File: config.mk
export PLATFORM = ihp-sg13g2
export DESIGN_NAME = ram_requester_flat
export DESIGN_NICKNAME = d
export VERILOG_FILES = /design/src/rtl/ram_requester_if.sv /design/src/rtl/ram_requester.sv /design/src/flat_wrapper.sv
export SDC_FILE = /design/constraint.sdc
export NUM_CORES = 1
export LEC_CHECK = 0
export BUFFER_PORTS_ARGS = -buffer_cell sg13g2_buf_2
export CORE_MARGIN = 18
export CORE_UTILIZATION = 30
export DETAILED_ROUTE_END_ITERATION = 6
export GPL_ROUTABILITY_DRIVEN = 1
export GPL_TIMING_DRIVEN = 0
export SKIP_LAST_GASP = 1
export SYNTH_ARGS = -nofsm -noshare
export SYNTH_HDL_FRONTEND = slang
export SYNTH_SLANG_ARGS = --single-unit
File: constraint.sdc
create_clock -name CLK -period 2.75 [get_ports CLK]
set_clock_uncertainty 0.2 [all_clocks]
set_input_delay 0.275 -clock CLK [delete_from_list [all_inputs] [get_ports CLK]]
set_output_delay 0.275 -clock CLK [all_outputs]
set_load 0.02 [all_outputs]
File: src/rtl/ram_requester_if.sv
// ram_requester_if: RAM request/response bus between ram_requester (master) and the system RAM (slave).
package ram_pkg;
    typedef enum logic [1:0] {FREE, BUSY, ACCESS, ERROR} ramstate_t;
endpackage

interface ram_requester_if;
    import ram_pkg::*;
    logic ramREN, ramWEN;
    logic [31:0] ramaddr, ramstore, ramload;
    ramstate_t ramstate;
    modport master(output ramREN, ramWEN, ramaddr, ramstore, input ramload, ramstate);
    modport slave(input ramREN, ramWEN, ramaddr, ramstore, output ramload, ramstate);
endinterface

File: src/rtl/ram_requester.sv
// ram_requester: round-robin instruction/data arbiter issuing one RAM request at a time.
// Define RAM_TIMEOUT_EN to force-complete a grant with BAD after TIMEOUT cycles without ACCESS.
module ram_requester
    import ram_pkg::*;
#(
    parameter int unsigned TIMEOUT = 15,
    parameter logic [31:0] BAD = 32'hBAD1BAD1
) (
    input  logic CLK,
    input  logic nRST,
    input  logic iREN,
    input  logic [31:0] iaddr,
    output logic iwait,
    output logic [31:0] iload,
    input  logic dREN,
    input  logic dWEN,
    input  logic [31:0] daddr,
    input  logic [31:0] dstore,
    output logic dwait,
    output logic [31:0] dload,
    ram_requester_if.master ram,
    output logic err
);
`ifdef RAM_TIMEOUT_EN
    localparam bit TMO_EN = 1'b1;
`else
    localparam bit TMO_EN = 1'b0;
`endif
    localparam int unsigned WW = $clog2(TIMEOUT + 2);
    typedef enum logic [1:0] {IDLE, IGRANT, DGRANT} state_t;
    state_t state;
    logic last_d, ren, wen;
    logic [31:0] addr, store;
    logic [WW-1:0] wdog;
    logic dboth, dreq, granted, access, tmo, done, abort, win_d;
    // A simultaneous read+write from the data client counts as no request.
    assign dboth = dREN & dWEN;
    assign dreq = dREN ^ dWEN;
    assign granted = state != IDLE;
    assign access = granted && ram.ramstate == ACCESS;
    assign tmo = TMO_EN && granted && !access && wdog == WW'(TIMEOUT);
    assign done = access || tmo;
    assign abort = !done && (state == IGRANT ? !iREN : (state == DGRANT && !dreq));
    assign win_d = dreq && (!iREN || !last_d);
    assign ram.ramREN = ren;
    assign ram.ramWEN = wen;
    assign ram.ramaddr = addr;
    assign ram.ramstore = store;
    assign iwait = !(state == IGRANT && done);
    assign dwait = !(state == DGRANT && done);
    assign iload = tmo ? BAD : ram.ramload;
    assign dload = tmo ? BAD : ram.ramload;
    always_ff @(posedge CLK or negedge nRST) begin
        if (!nRST) begin
            state <= IDLE;
            last_d <= 1'b0;
            ren <= 1'b0;
            wen <= 1'b0;
            addr <= '0;
            store <= '0;
            wdog <= '0;
            err <= 1'b0;
        end else begin
            if (dboth || (granted && ram.ramstate == ERROR) || tmo) err <= 1'b1;
            if (state == IDLE) begin
                wdog <= '0;
                if (iREN || dreq) begin
                    state <= win_d ? DGRANT : IGRANT;
                    addr <= win_d ? daddr : iaddr;
                    store <= win_d ? dstore : '0;
                    ren <= win_d ? dREN : 1'b1;
                    wen <= win_d && dWEN;
                end
            end else if (done || abort) begin
                state <= IDLE;
                ren <= 1'b0;
                wen <= 1'b0;
                if (done) last_d <= state == DGRANT;
            end else begin
                wdog <= wdog + WW'(1);
            end
        end
    end
endmodule

File: src/flat_wrapper.sv
// flat-port wrapper written by rule: the top's interface ports become plain ports
module ram_requester_flat import ram_pkg::*;
#(
    parameter int unsigned TIMEOUT = 15,
    parameter logic [31:0] BAD = 32'hBAD1BAD1
)
  (CLK, nRST, iREN, iaddr, iwait, iload, dREN, dWEN, daddr, dstore, dwait, dload, err, ram_ramREN, ram_ramWEN, ram_ramaddr, ram_ramstore, ram_ramload, ram_ramstate);
  ram_requester_if ram_i ();
  input  logic CLK;
  input  logic nRST;
  input  logic iREN;
  input  logic [31:0] iaddr;
  output logic iwait;
  output logic [31:0] iload;
  input  logic dREN;
  input  logic dWEN;
  input  logic [31:0] daddr;
  input  logic [31:0] dstore;
  output logic dwait;
  output logic [31:0] dload;
  output logic err;
  output wire logic [$bits(ram_i.ramREN)-1:0] ram_ramREN;
  output wire logic [$bits(ram_i.ramWEN)-1:0] ram_ramWEN;
  output wire logic [$bits(ram_i.ramaddr)-1:0] ram_ramaddr;
  output wire logic [$bits(ram_i.ramstore)-1:0] ram_ramstore;
  input wire logic [$bits(ram_i.ramload)-1:0] ram_ramload;
  input wire logic [$bits(ram_i.ramstate)-1:0] ram_ramstate;
  assign ram_ramREN = ram_i.ramREN;
  assign ram_ramWEN = ram_i.ramWEN;
  assign ram_ramaddr = ram_i.ramaddr;
  assign ram_ramstore = ram_i.ramstore;
  assign ram_i.ramload = ram_ramload;
  assign ram_i.ramstate = ram_ramstate;
  ram_requester #(.TIMEOUT(TIMEOUT), .BAD(BAD)) u_core (.CLK(CLK), .nRST(nRST), .iREN(iREN), .iaddr(iaddr), .iwait(iwait), .iload(iload), .dREN(dREN), .dWEN(dWEN), .daddr(daddr), .dstore(dstore), .dwait(dwait), .dload(dload), .ram(ram_i), .err(err));
endmodule
### Word-level counts from Yosys, hierarchy flattened

Index checks and enable logic that the tools add are counted.

* bits in registers: 70
* word-level logic and storage cells: 52
* output and inout bits: 133
* input bits: 135

* multiplexer cells: 13
* bitwise logic cells: 3
* eq/ne operators: 5
* reductions and logical operators: 24

Operators by type and width (number)
* $mux W32: 2
* $logic_and A1 B1 Y1: 8
* $mux W2: 4
* $mux W1: 7
* $eq A2 B2 Y1 const B: 3
* $logic_not A1 Y1: 6
* $logic_or A1 B1 Y1: 4
* $reduce_and A2 Y1: 2
* $reduce_bool A2 Y1: 2
* $reduce_and A3 Y1: 1
* $eq A2 B1 Y1 const B: 1
* $logic_not A2 Y1: 1
* $ne A2 B2 Y1 const B: 1
* $and A1 B1 Y1: 1
* $not A1 Y1: 1
* $xor A1 B1 Y1: 1

### Depth between registers and ports, before layout

Gate-level depths: netlist (run 1).

* depth after elaboration: 8
* mapped depth: 6
* mapped depth without buffers: 4

### Worst setup path after synthesis (run 1)

No wires, ideal clock.

* path kind: input -> register
* start: input dWEN
* end: register u_core.addr[10], in the netlist u_core.ram.ramaddr[10]
* cell stages on the path: 6
* data required time: 2.412 ns
* setup time: 0.138 ns
* setup slack: 1.551 ns
* arrival: 0.861 ns
* buffers on the path: 2
* path through: xor2_1 > nand2b_2 > and2_1 > buf_4 > buf_2 > a221oi_1

* word-level cells in the longest chain between the ends: 3
* elaborated cells on any way between the ends: 5
* classes of those cells: mux: 1; bitwise: 1; reduce/logical: 3

Ends and longest elaborated chain
* from (decl): line flat_wrapper.sv:16 `input logic dWEN;`
* $xor A1 B1 Y1 (*): line ram_requester.sv:38 `assign dreq = dREN ^ dWEN;`
* $logic_and A1 B1 Y1 / $logic_or A1 B1 Y1 (equally long branches): line ram_requester.sv:44, ram_requester.sv:67
* $mux W32 / $reduce_and A2 Y1 (equally long branches)
* to (signal assigned): line ram_requester.sv:69 `addr <= win_d ? daddr : iaddr;`
* to (decl): line ram_requester.sv:33 `logic [31:0] addr, store;`

Every way passes the cells marked *; elsewhere a longest branch is shown, timed or not.
A chain may end at the register's enable or synchronous reset.

### Worst setup path after layout (run 1)

* start: register u_core.state[1]
* end: register u_core.addr[10], in the netlist u_core.ram.ramaddr[10]

* word-level cells in the longest chain between the ends: 2

Ends and longest elaborated chain
* from (decl): line ram_requester.sv:31 `state_t state;`
* from (signal assigned): line ram_requester.sv:68 `state <= win_d ? DGRANT : IGRANT;`
* $logic_not A2 Y1: line ram_requester.sv:65 `if (state == IDLE) begin`
* $reduce_and A2 Y1 (no source line)

Every way passes these cells.

==> impl_metrics.toml, run 1 <==
[synth]
synth_common_cells = "98 x inv_1, 70 x dfrbpq_1, 66 x buf_1"
syn-cell-area_um2 = 6250
synth.distinct_cells = 24
yosysMostFrequentCell = "inv_1"
ys.flop_type = "dfrbpq_1"
synth_top_area_share_pct = 54.8
postSynthAreaPerCell_um2 = 15.2
synth.net_count = 546
ys_ff_latch = 70
ys_seq_area_share_pct = 54.8
synth_top_area_cell = "dfrbpq_1"
synthCells = 411
synth.area.top_cells = "dfrbpq_1 55%, inv_1 8.5%, a221oi_1 7.7%"
ys_warn_count = 1

[cells_and_area]
num-nets-final = 926
area_growth_pct = 75.7
drive_gt1_share_pct = 33.8
num_antenna_cells = 0
fill_cells = 1118

[power]
p_comb_share_pct = 35.6
cellPowerDensity_nw_per_um2 = 471
leakage_nw = 675
seqPwrFrac_pct = 40.5
ir_drop_mv = 3.33
switching_power_mw = 1.39
p_clk_share_pct = 24.0
switching_share_pct = 26.9
internal-power_mw = 3.78

[clock_tree]
cts_inserted_buffers = 17
clockRootBuffer = "buf_8"
cts_tree = "done"
insertion_delay_ps = 290
clkTransAtPathRegs_ps = 30
cts_htree_levels = 4
cts.sinks = 70
ctsLongestPathBuffers = 2

[routing]
drc = 0
wl_per_cell_um = 27.3
antenna_left = 0
wl_metal4_um = 145
wl_metal2_um = 11900
wl_um = 21800
firstDrtPassIters = 4
wl_metal3_um = 9850
drt_iter0_drc = 202
route.vias.total = 3864
viasPerCell = 4.84

[die]
num_rows = 37
ios = 268
die_h_um = 180
core-area_um2 = 20100
dieArea_um2 = 32500
dieWidth_um = 180
taps = 0
start_util_pct = 31.0

[setup_path]
crit_type = "reg -> reg"
r2r_setup_slack_ps = 660
critPathMaxFanout = 8
setup.worst_path.start_class = "register"
r2r_end = "u_core.ram.ramaddr[10]$_DFFE_PN0P_"
required_ps = 2720
r2r-start = "u_core.state[1]$_DFFE_PN0P_"
critPathCaptureType = "register"
worstPathArrival_ps = 2060
worstRegToRegCells = 8

[timing]
fmax_ghz = 0.479
tightest_slew_ps = 316
setup_tns_ps = 0
hold_viol = 0
rsz0062_at_grt = "no"
drv_fanout = 1
setup_viol = 0
holdWs_ps = 17.2
timing.slew.headroom_pct = 87.4
drv_slew = 0
final.min_clock_period_ps = 2090
min_period_over_period_pct = 75.9

[job]
cap_violations = 0

[hold_path]
hold_end = "u_core.ram.ramaddr[11]$_DFFE_PN0P_"
hold_path.class = "in -> reg"
min_from = "daddr[11]"
hold_path_depth = 3

[placement]
dpl.hpwl_um = 17100
numPortBuffers = 235
gp_congestion = 0.617

[global_routing]
overflow = 0
grt_pass1_wl_um = 32000
grt_usage_pct = 8.90
grt_start_max_net_pins = 17
first_global_vias = 4181
antenna_found_initial = 0

[run_status]
violations = "max-fanout violations"
status = "finished, violations left"
worst max-delay path by stage:
stage,slack [ps],end,start,depth (start not counted)
global placement,1130,u_core.ram.ramaddr[27]$_DFFE_PN0P_,nRST,1
CTS,630,u_core.ram.ramaddr[3]$_DFFE_PN0P_,u_core.state[1]$_DFFE_PN0P_,8
global route,490,u_core.ram.ramaddr[5]$_DFFE_PN0P_,u_core.state[1]$_DFFE_PN0P_,8
floorplan,1550,u_core.ram.ramaddr[10]$_DFFE_PN0P_,dWEN,6
finish,660,u_core.ram.ramaddr[10]$_DFFE_PN0P_,u_core.state[1]$_DFFE_PN0P_,8
detailed placement,750,u_core.ram.ramaddr[3]$_DFFE_PN0P_,dREN,8
power groups by stage:
| stage | logic (mW) | clock network (mW) | registers (mW) |
|---|---|---|---|
| 2_1_floorplan | 0.584 | 0 | 2.31 |
| 3_3_place_gp | 1.39 | 0 | 2.09 |
| 3_5_place_dp | 1.48 | 0 | 2.10 |
| 4_1_cts | 1.85 | 1.27 | 2.09 |
| 5_1_grt | 2.00 | 1.31 | 2.13 |
| 6_report | 1.84 | 1.24 | 2.09 |
layout make-up:
type,count,area (um2),area share [%]
Buffer,82,751,6.84
Clock buffer,17,749,6.82
Clock inverter,10,54.4,0.496
Inverter,98,533,4.86
Multi-Input combinational cell,161,1540,14.0
Sequential cell,70,3430,31.2
Timing Repair Buffer,361,3930,35.8
critical path, stage by stage (launching register included):
cell and delay, ps:
dfrbpq_1 240, nor2_2 100, o21ai_1 80, buf_4 150
buf_1 280, buf_8 160, buf_1 200, a221oi_1 140
dlygate4sd3_1 410
timing repair:
item | 4_1_cts | 5_1_grt
endpoints found under the hold margin | 65 | 0
setup buffers | 0 | 0
resized for setup | 0 | 0
hold buffers | 97 | 0
setup endpoints to repair | 0 | 0
cells by family (layout without fill, tap and decap cells):
family,count (synthesis),after routing,synth area share (%)
AND/OR/NAND/NOR,85,85,10.5
XOR/XNOR,2,2,0.464
flip-flops,70,70,54.8
AO/OA/AOI/OAI,74,74,13.6
buffers and inverters,180,568,20.5
stage by stage:
step / util, % / setup WS [ps] / instances / total power, mW / area (um2)
after floorplan: - / 1550 / 411 / 2.89 / 6250
after global placement: 41.6 / 1130 / 646 / 3.48 / 8380
after detailed placement: 42.7 / 749 / 675 / 3.58 / 8590
after CTS: 54.5 / 627 / 799 / 5.21 / 11000
after global routing: 54.5 / 489 / 799 / 5.44 / 11000
final: 54.5 / 663 / 799 / 5.17 / 11000
per-layer routing:
metal	global-route usage (%)	up-vias	share of wire, %
Metal1	-	2055	-
Metal2	22.1	1773	54
Metal3	14.4	36	45
Metal4	0	0	0.66
Metal5	0	-	0
cell usage in the layout (no fill, tap or decap), drive strengths merged:
master / n
dlygate4sd3: 97
xnor2: 1
nand3b: 1
nor2b: 3
a221oi: 33
or2: 1
inv: 108
xor2: 1
nor2: 33
a21oi: 4
nor4: 1
dfrbpq: 70
buf: 363
o21ai: 36
and2: 3
nand2b: 2
a22oi: 1
nand2: 38
nand3: 2
nor3: 1
registers in the layout, indices dropped and copies added, names as in the netlist:
| name | cells |
|---|---|
| u_core.ram.ramREN | 1 |
| u_core.last_d | 1 |
| u_core.err | 1 |
| u_core.ram.ramWEN | 1 |
| u_core.ram.ramaddr | 32 |
| u_core.state | 2 |
| u_core.ram.ramstore | 32 |
Note: power is estimated with default switching activity, not from simulation.
==> run 2, diff against run 1 <==
Settings changed: ABC_AREA set to 1.
Clock period 2.75 ns to 1.95 ns, I/O delays scaled along.
==> impl_metrics.toml, run 2 <==
[cells_and_area]
mostFrequentLayoutCells = "245 x buf_2, 107 x nand2_1, 101 x dlygate4sd3_1, 100 x buf_1, 70 x dfrbpq_1"
num_antenna_cells = 0
final_common_cell = "buf_2"
area_growth_pct = 75.6
num-nets-final = 973
fill_cells = 1148
multi_input_area_um2 = 2060
seq_area_um2 = 3430
drive_gt1_share_pct = 32.5

[power]
seqPwrFrac_pct = 41.6
internal-power_mw = 5.40
p_clk_share_pct = 23.4
leakage_nw = 715
ir_drop_mv = 8.43
switching_power_mw = 2.21
cellPowerDensity_nw_per_um2 = 673
switching_share_pct = 29.0
total_power_mw = 7.61
p_comb_share_pct = 35.1

[setup_path]
crit_type = "reg -> reg"
cp_cell_sequence = "nor2_2 -> inv_1 -> a21oi_2 -> buf_8 -> inv_2 -> buf_8 -> buf_1 -> buf_4 -> buf_1 -> nand2_1 -> o21ai_1"
critPathCaptureType = "register"
setup.worst_path.start_class = "register"
cp_num_buf_inv = 7
critPathSlowestCell = "buf_1"
max_stage_delay_ps = 270
required_ps = 1900
critPathTopFamily = "buffers and inverters"
worstRegToRegCells = 11
critPathMaxFanout = 8
worstPathArrival_ps = 1730
cp_num_cells = 11

[clock_tree]
ctsLongestPathBuffers = 2
clockRootBuffer = "buf_8"
cts_htree_levels = 4
cts.sinks = 70
clkTransAtPathRegs_ps = 30
cts_tree = "done"
cts_inserted_buffers = 17
insertion_delay_ps = 290

[global_routing]
grt_pass1_wl_um = 34500
grt_start_max_net_pins = 17
antenna_found_initial = 0
overflow = 0
grt_usage_pct = 9.36
first_global_vias = 4454

[timing]
setup_viol = 0
rsz0062_at_grt = "no"
fmax_ghz = 0.560
min_period_over_period_pct = 91.5
tightest_slew_ps = 316
setup_tns_ps = 0
timing.slew.headroom_pct = 87.4
drv_slew = 0
drv_fanout = 1
hold_viol = 0
final.min_clock_period_ps = 1780

[synth]
syn-cell-area_um2 = 6440
ys_warn_count = 1
yosysMostFrequentCell = "nand2_1"
synthCells = 447
synth.distinct_cells = 19
ys_seq_area_share_pct = 53.2
ys_ff_latch = 70
synth_common_cells = "107 x nand2_1, 70 x dfrbpq_1, 68 x buf_1"
synth.net_count = 582
synth_top_area_cell = "dfrbpq_1"
synth_top_area_share_pct = 53.2
postSynthAreaPerCell_um2 = 14.4
synth.area.top_cells = "dfrbpq_1 53%, nand2_1 12%, o21ai_1 9.4%"
ys.flop_type = "dfrbpq_1"

[routing]
wl_metal3_um = 11100
viasPerCell = 4.96
wl_per_cell_um = 27.6
drc = 0
wl_metal4_um = 646
antenna_left = 0
drt_iter0_drc = 287
route.vias.total = 4193
firstDrtPassIters = 4
wl_um = 23400
wl_metal2_um = 11600

[placement]
gp_congestion = 0.641
dpl.hpwl_um = 17500
numPortBuffers = 235

[run_status]
violations = "max-fanout violations"
status = "finished, violations left"

[die]
dieWidth_um = 183
ios = 268
num_rows = 38
start_util_pct = 30.7
taps = 0
dieArea_um2 = 33300
die_h_um = 183
core-area_um2 = 21000

[hold_path]
hold_path.class = "in -> reg"
hold_path_depth = 6

[job]
cap_violations = 0
run 2: layer usage:
layer   vias to the layer above  GRT usage, %  part of all wire (%)
Metal1                     2168             -                     -
Metal2                     1922          22.2                    50
Metal3                      101          15.7                    48
Metal4                        2         0.284                   2.8
Metal5                        -             0                0.0043
run 2: area by class of cell:
cell class              instances  share of cell area, %
repair buffers                372                   35.9
flip-flops and latches         70                   30.3
multi-input cells             253                   18.2
clock buffers                  17                   6.62
plain buffers                  84                   6.48
inverters                      40                   1.94
clock inverters                10                  0.481
run 2: cell families after synthesis:
family | count (synthesis) | synth area share (%)
AND/OR/NAND/NOR | 182 | 21.7
buffers and inverters | 124 | 14.8
flip-flops | 70 | 53.2
AO/OA/AOI/OAI | 69 | 9.80
XOR/XNOR | 2 | 0.451
run 2: worst register-to-register path, stage delays in order, from the launching register on:
cell and delay, ps:
dfrbpq_1 220, nor2_2 70, inv_1 70, a21oi_2 50, buf_8 100, inv_2 40, buf_8 70, buf_1 270
buf_4 200, buf_1 170, nand2_1 110, o21ai_1 80
run 2: path summary, 6_finish.rpt:
path | startpoint | end | slack, ps
worst max-delay path | u_core.state[0]$_DFFE_PN0P_ | u_core.ram.ramaddr[12]$_DFFE_PN0P_ | 170
worst min-delay path | iREN | u_core.ram.ramWEN$_DFFE_PN0P_ | 80
worst max register to register | u_core.state[0]$_DFFE_PN0P_ | u_core.ram.ramaddr[12]$_DFFE_PN0P_ | 170
worst min register to register | u_core.ram.ramstore[23]$_DFFE_PN0P_ | u_core.ram.ramstore[23]$_DFFE_PN0P_ | 80
max in group asynchronous | nRST | u_core.ram.ramaddr[22]$_DFFE_PN0P_ | 860
min in group asynchronous | nRST | u_core.ram.ramaddr[2]$_DFFE_PN0P_ | 260
run 2: timing repair:
action | in CTS | in global routing
hold buffers | 101 | 0
resized for setup | 0 | 3
setup endpoints to repair | 0 | 12
setup buffers | 0 | 4
hold endpoints to repair | 68 | 0
run 2: power by group through the flow:
stage          registers [mW]  logic [mW]  clock network [mW]
2_1_floorplan            3.52       0.898                   0
3_3_place_gp             3.15        2.20                   0
3_5_place_dp             3.17        2.32                   0
4_1_cts                  3.16        2.65                1.81
5_1_grt                  3.22        2.90                1.88
6_report                 3.16        2.67                1.78
run 2: stage by stage:
| stage | hold slack (ps) | setup slack [ps] | util, % | cell area [um2] | std cells |
|---|---|---|---|---|---|
| 6_report | 75.6 | 165 | 54.0 | 11300 | 846 |
| 5_1_grt | 91.3 | 44.0 | 54.0 | 11300 | 846 |
| 4_1_cts | 61.5 | 52.7 | 53.7 | 11300 | 842 |
| 3_5_place_dp | 81.1 | 5.77 | 42.0 | 8810 | 714 |
| 3_3_place_gp | 76.6 | 407 | 40.9 | 8570 | 682 |
| 2_1_floorplan | 78.8 | 853 | - | 6440 | 447 |
==> run 3, diff against run 2 <==
Settings changed: ABC_AREA 1 to not set, CORE_ASPECT_RATIO set to 2, CORE_MARGIN 18 to 20.
==> impl_metrics.toml, run 3 (same netlist as run 1, synthesis figures left out) <==
[clock_tree]
cts_setup_buffers = 0
clkTransAtPathRegs_ps = 30
ctsLongestPathBuffers = 2
clockRootBuffer = "buf_8"
insertion_delay_ps = 290
cts_htree_levels = 4
cts_inserted_buffers = 17
cts_tree = "done"
cts.sinks = 70

[routing]
antenna_left = 0
wl_per_cell_um = 28.2
drc = 0
route.vias.total = 4063
drt_iter0_drc = 217
wl_um = 22700
viasPerCell = 5.05
firstDrtPassIters = 4

[cells_and_area]
fill_cells = 1123
fin_area_um2 = 11100
final_util_pct = 54.4
num_antenna_cells = 0
mostFrequentLayoutCells = "240 x buf_2, 108 x inv_1, 103 x dlygate4sd3_1, 91 x buf_1, 70 x dfrbpq_1"
drive_gt1_share_pct = 34.0
final_common_cell = "buf_2"
num-nets-final = 932
area_growth_pct = 77.3

[timing]
drv_fanout = 1
timing.slew.headroom_pct = 89.5
holdWs_ps = 37.2
setup_viol = 0
final.min_clock_period_ps = 1820
min_period_over_period_pct = 93.1
setup_tns_ps = 0
tightest_slew_ps = 263
rsz0062_at_grt = "no"
drv_slew = 0
hold_viol = 0
fmax_ghz = 0.551

[global_routing]
antenna_found_initial = 0
use_metal3_pct = 13.1
grt_start_max_net_pins = 17
overflow = 0
grt_usage_pct = 8.82
metal4_usage_pct = 0.445
grt.metal2_usage_pct = 22.9
top_usage_layer = "Metal2"
first_global_vias = 4080
grt_pass1_wl_um = 32000

[setup_path]
critPathMaxFanout = 8
max_stage_delay_ps = 410
r2r-start = "u_core.state[1]$_DFFE_PN0P_"
required_ps = 1930
setup.worst_path.start_class = "register"
worstPathArrival_ps = 1790
cp_cell_sequence = "nor2_2 -> and2_1 -> and2_1 -> buf_4 -> buf_4 -> buf_1 -> a221oi_1 -> dlygate4sd3_1"
worstRegToRegCells = 8
critPathSlowestCell = "dlygate4sd3_1"
cp_num_buf_inv = 4
critPathTopFamily = "buffers and inverters"
crit_type = "reg -> reg"
r2r_setup_slack_ps = 130
r2r_end = "u_core.ram.ramaddr[30]$_DFFE_PN0P_"
critPathCaptureType = "register"

[placement]
numPortBuffers = 235
gp_congestion = 0.673
place_area_um2 = 8590
dpl.hpwl_um = 17300

[die]
ios = 268
dieWidth_um = 142
die_h_um = 244
num_rows = 53
dieArea_um2 = 34700
core-area_um2 = 20400
taps = 0
start_util_pct = 30.7

[job]
cap_violations = 0

[run_status]
violations = "max-fanout violations"
status = "finished, violations left"

[power]
ir_drop_mv = 7.36
leakage_nw = 685
cellPowerDensity_nw_per_um2 = 643
total_power_mw = 7.13

[hold_path]
hold_end = "u_core.ram.ramREN$_DFFE_PN0P_"
min_from = "dWEN"
hold_path.class = "in -> reg"
hold_path_depth = 3
[run 3: cell types whose count changed in the layout (fill, tap and decap cells not counted), sizes merged, moves of 3 or more]
cell    delta
buf        -9
a221oi    +33
inv       +58
nand2     -69
nand2b    -31
and2       +3
nand3      -3
o21ai     -31
[run 3: worst reg2reg max path, stage by stage (launching register included)]
cell and delay, ps:
dfrbpq_1 230, nor2_2 130, and2_1 130, and2_1 90
buf_4 110, buf_4 100, buf_1 180, a221oi_1 120
dlygate4sd3_1 410
[run 3: layout make-up]
type                       instances  area (um2)  area share [%]
inverter                          98         533            4.81
multi-input combinational        161        1540            13.9
clock inverter                    10        54.4           0.491
timing repair buffer             367        4030            36.4
sequential                        70        3430            30.9
buffer                            82         751            6.77
clock buffer                      17         749            6.76
[run 3: timing repair]
item,in CTS,in global routing
hold buffers,103,0
endpoints found under the setup margin,0,8
endpoints found under the hold margin,69,0
resized for setup,0,4
[run 3: worst max path at each step]
stage	start	end	slack, ps	cells past startpoint
2_1_floorplan	dWEN	u_core.ram.ramaddr[10]$_DFFE_PN0P_	830	6
3_3_place_gp	nRST	u_core.ram.ramaddr[3]$_DFFE_PN0P_	420	1
3_5_place_dp	dREN	u_core.ram.ramaddr[18]$_DFFE_PN0P_	2	8
4_1_cts	u_core.state[1]$_DFFE_PN0P_	u_core.ram.ramaddr[24]$_DFFE_PN0P_	9	9
5_1_grt	u_core.state[1]$_DFFE_PN0P_	u_core.ram.ramaddr[23]$_DFFE_PN0P_	10	8
6_report	u_core.state[1]$_DFFE_PN0P_	u_core.ram.ramaddr[30]$_DFFE_PN0P_	130	8
[run 3: report_power, final]
| part | switching (mW) | internal [mW] |
|---|---|---|
| logic | 1.25 | 1.15 |
| clock network | 0.531 | 1.24 |
| registers | 0.198 | 2.76 |
| total | 1.98 | 5.15 |
[run 3: routing by layer]
layer / vias to the layer above / wire (um) / part of all wire (%)
Metal5: - / 0 / 0
Metal4: 0 / 750 / 3.3
Metal3: 95 / 10200 / 45
Metal2: 1906 / 11800 / 52
Metal1: 2062 / - / -
[run 3: stage by stage]
stage	setup slack, ps	std cells
6_report	134	805
4_1_cts	9.11	805
2_1_floorplan	831	411
3_3_place_gp	417	646
3_5_place_dp	2.03	675
5_1_grt	10.3	805
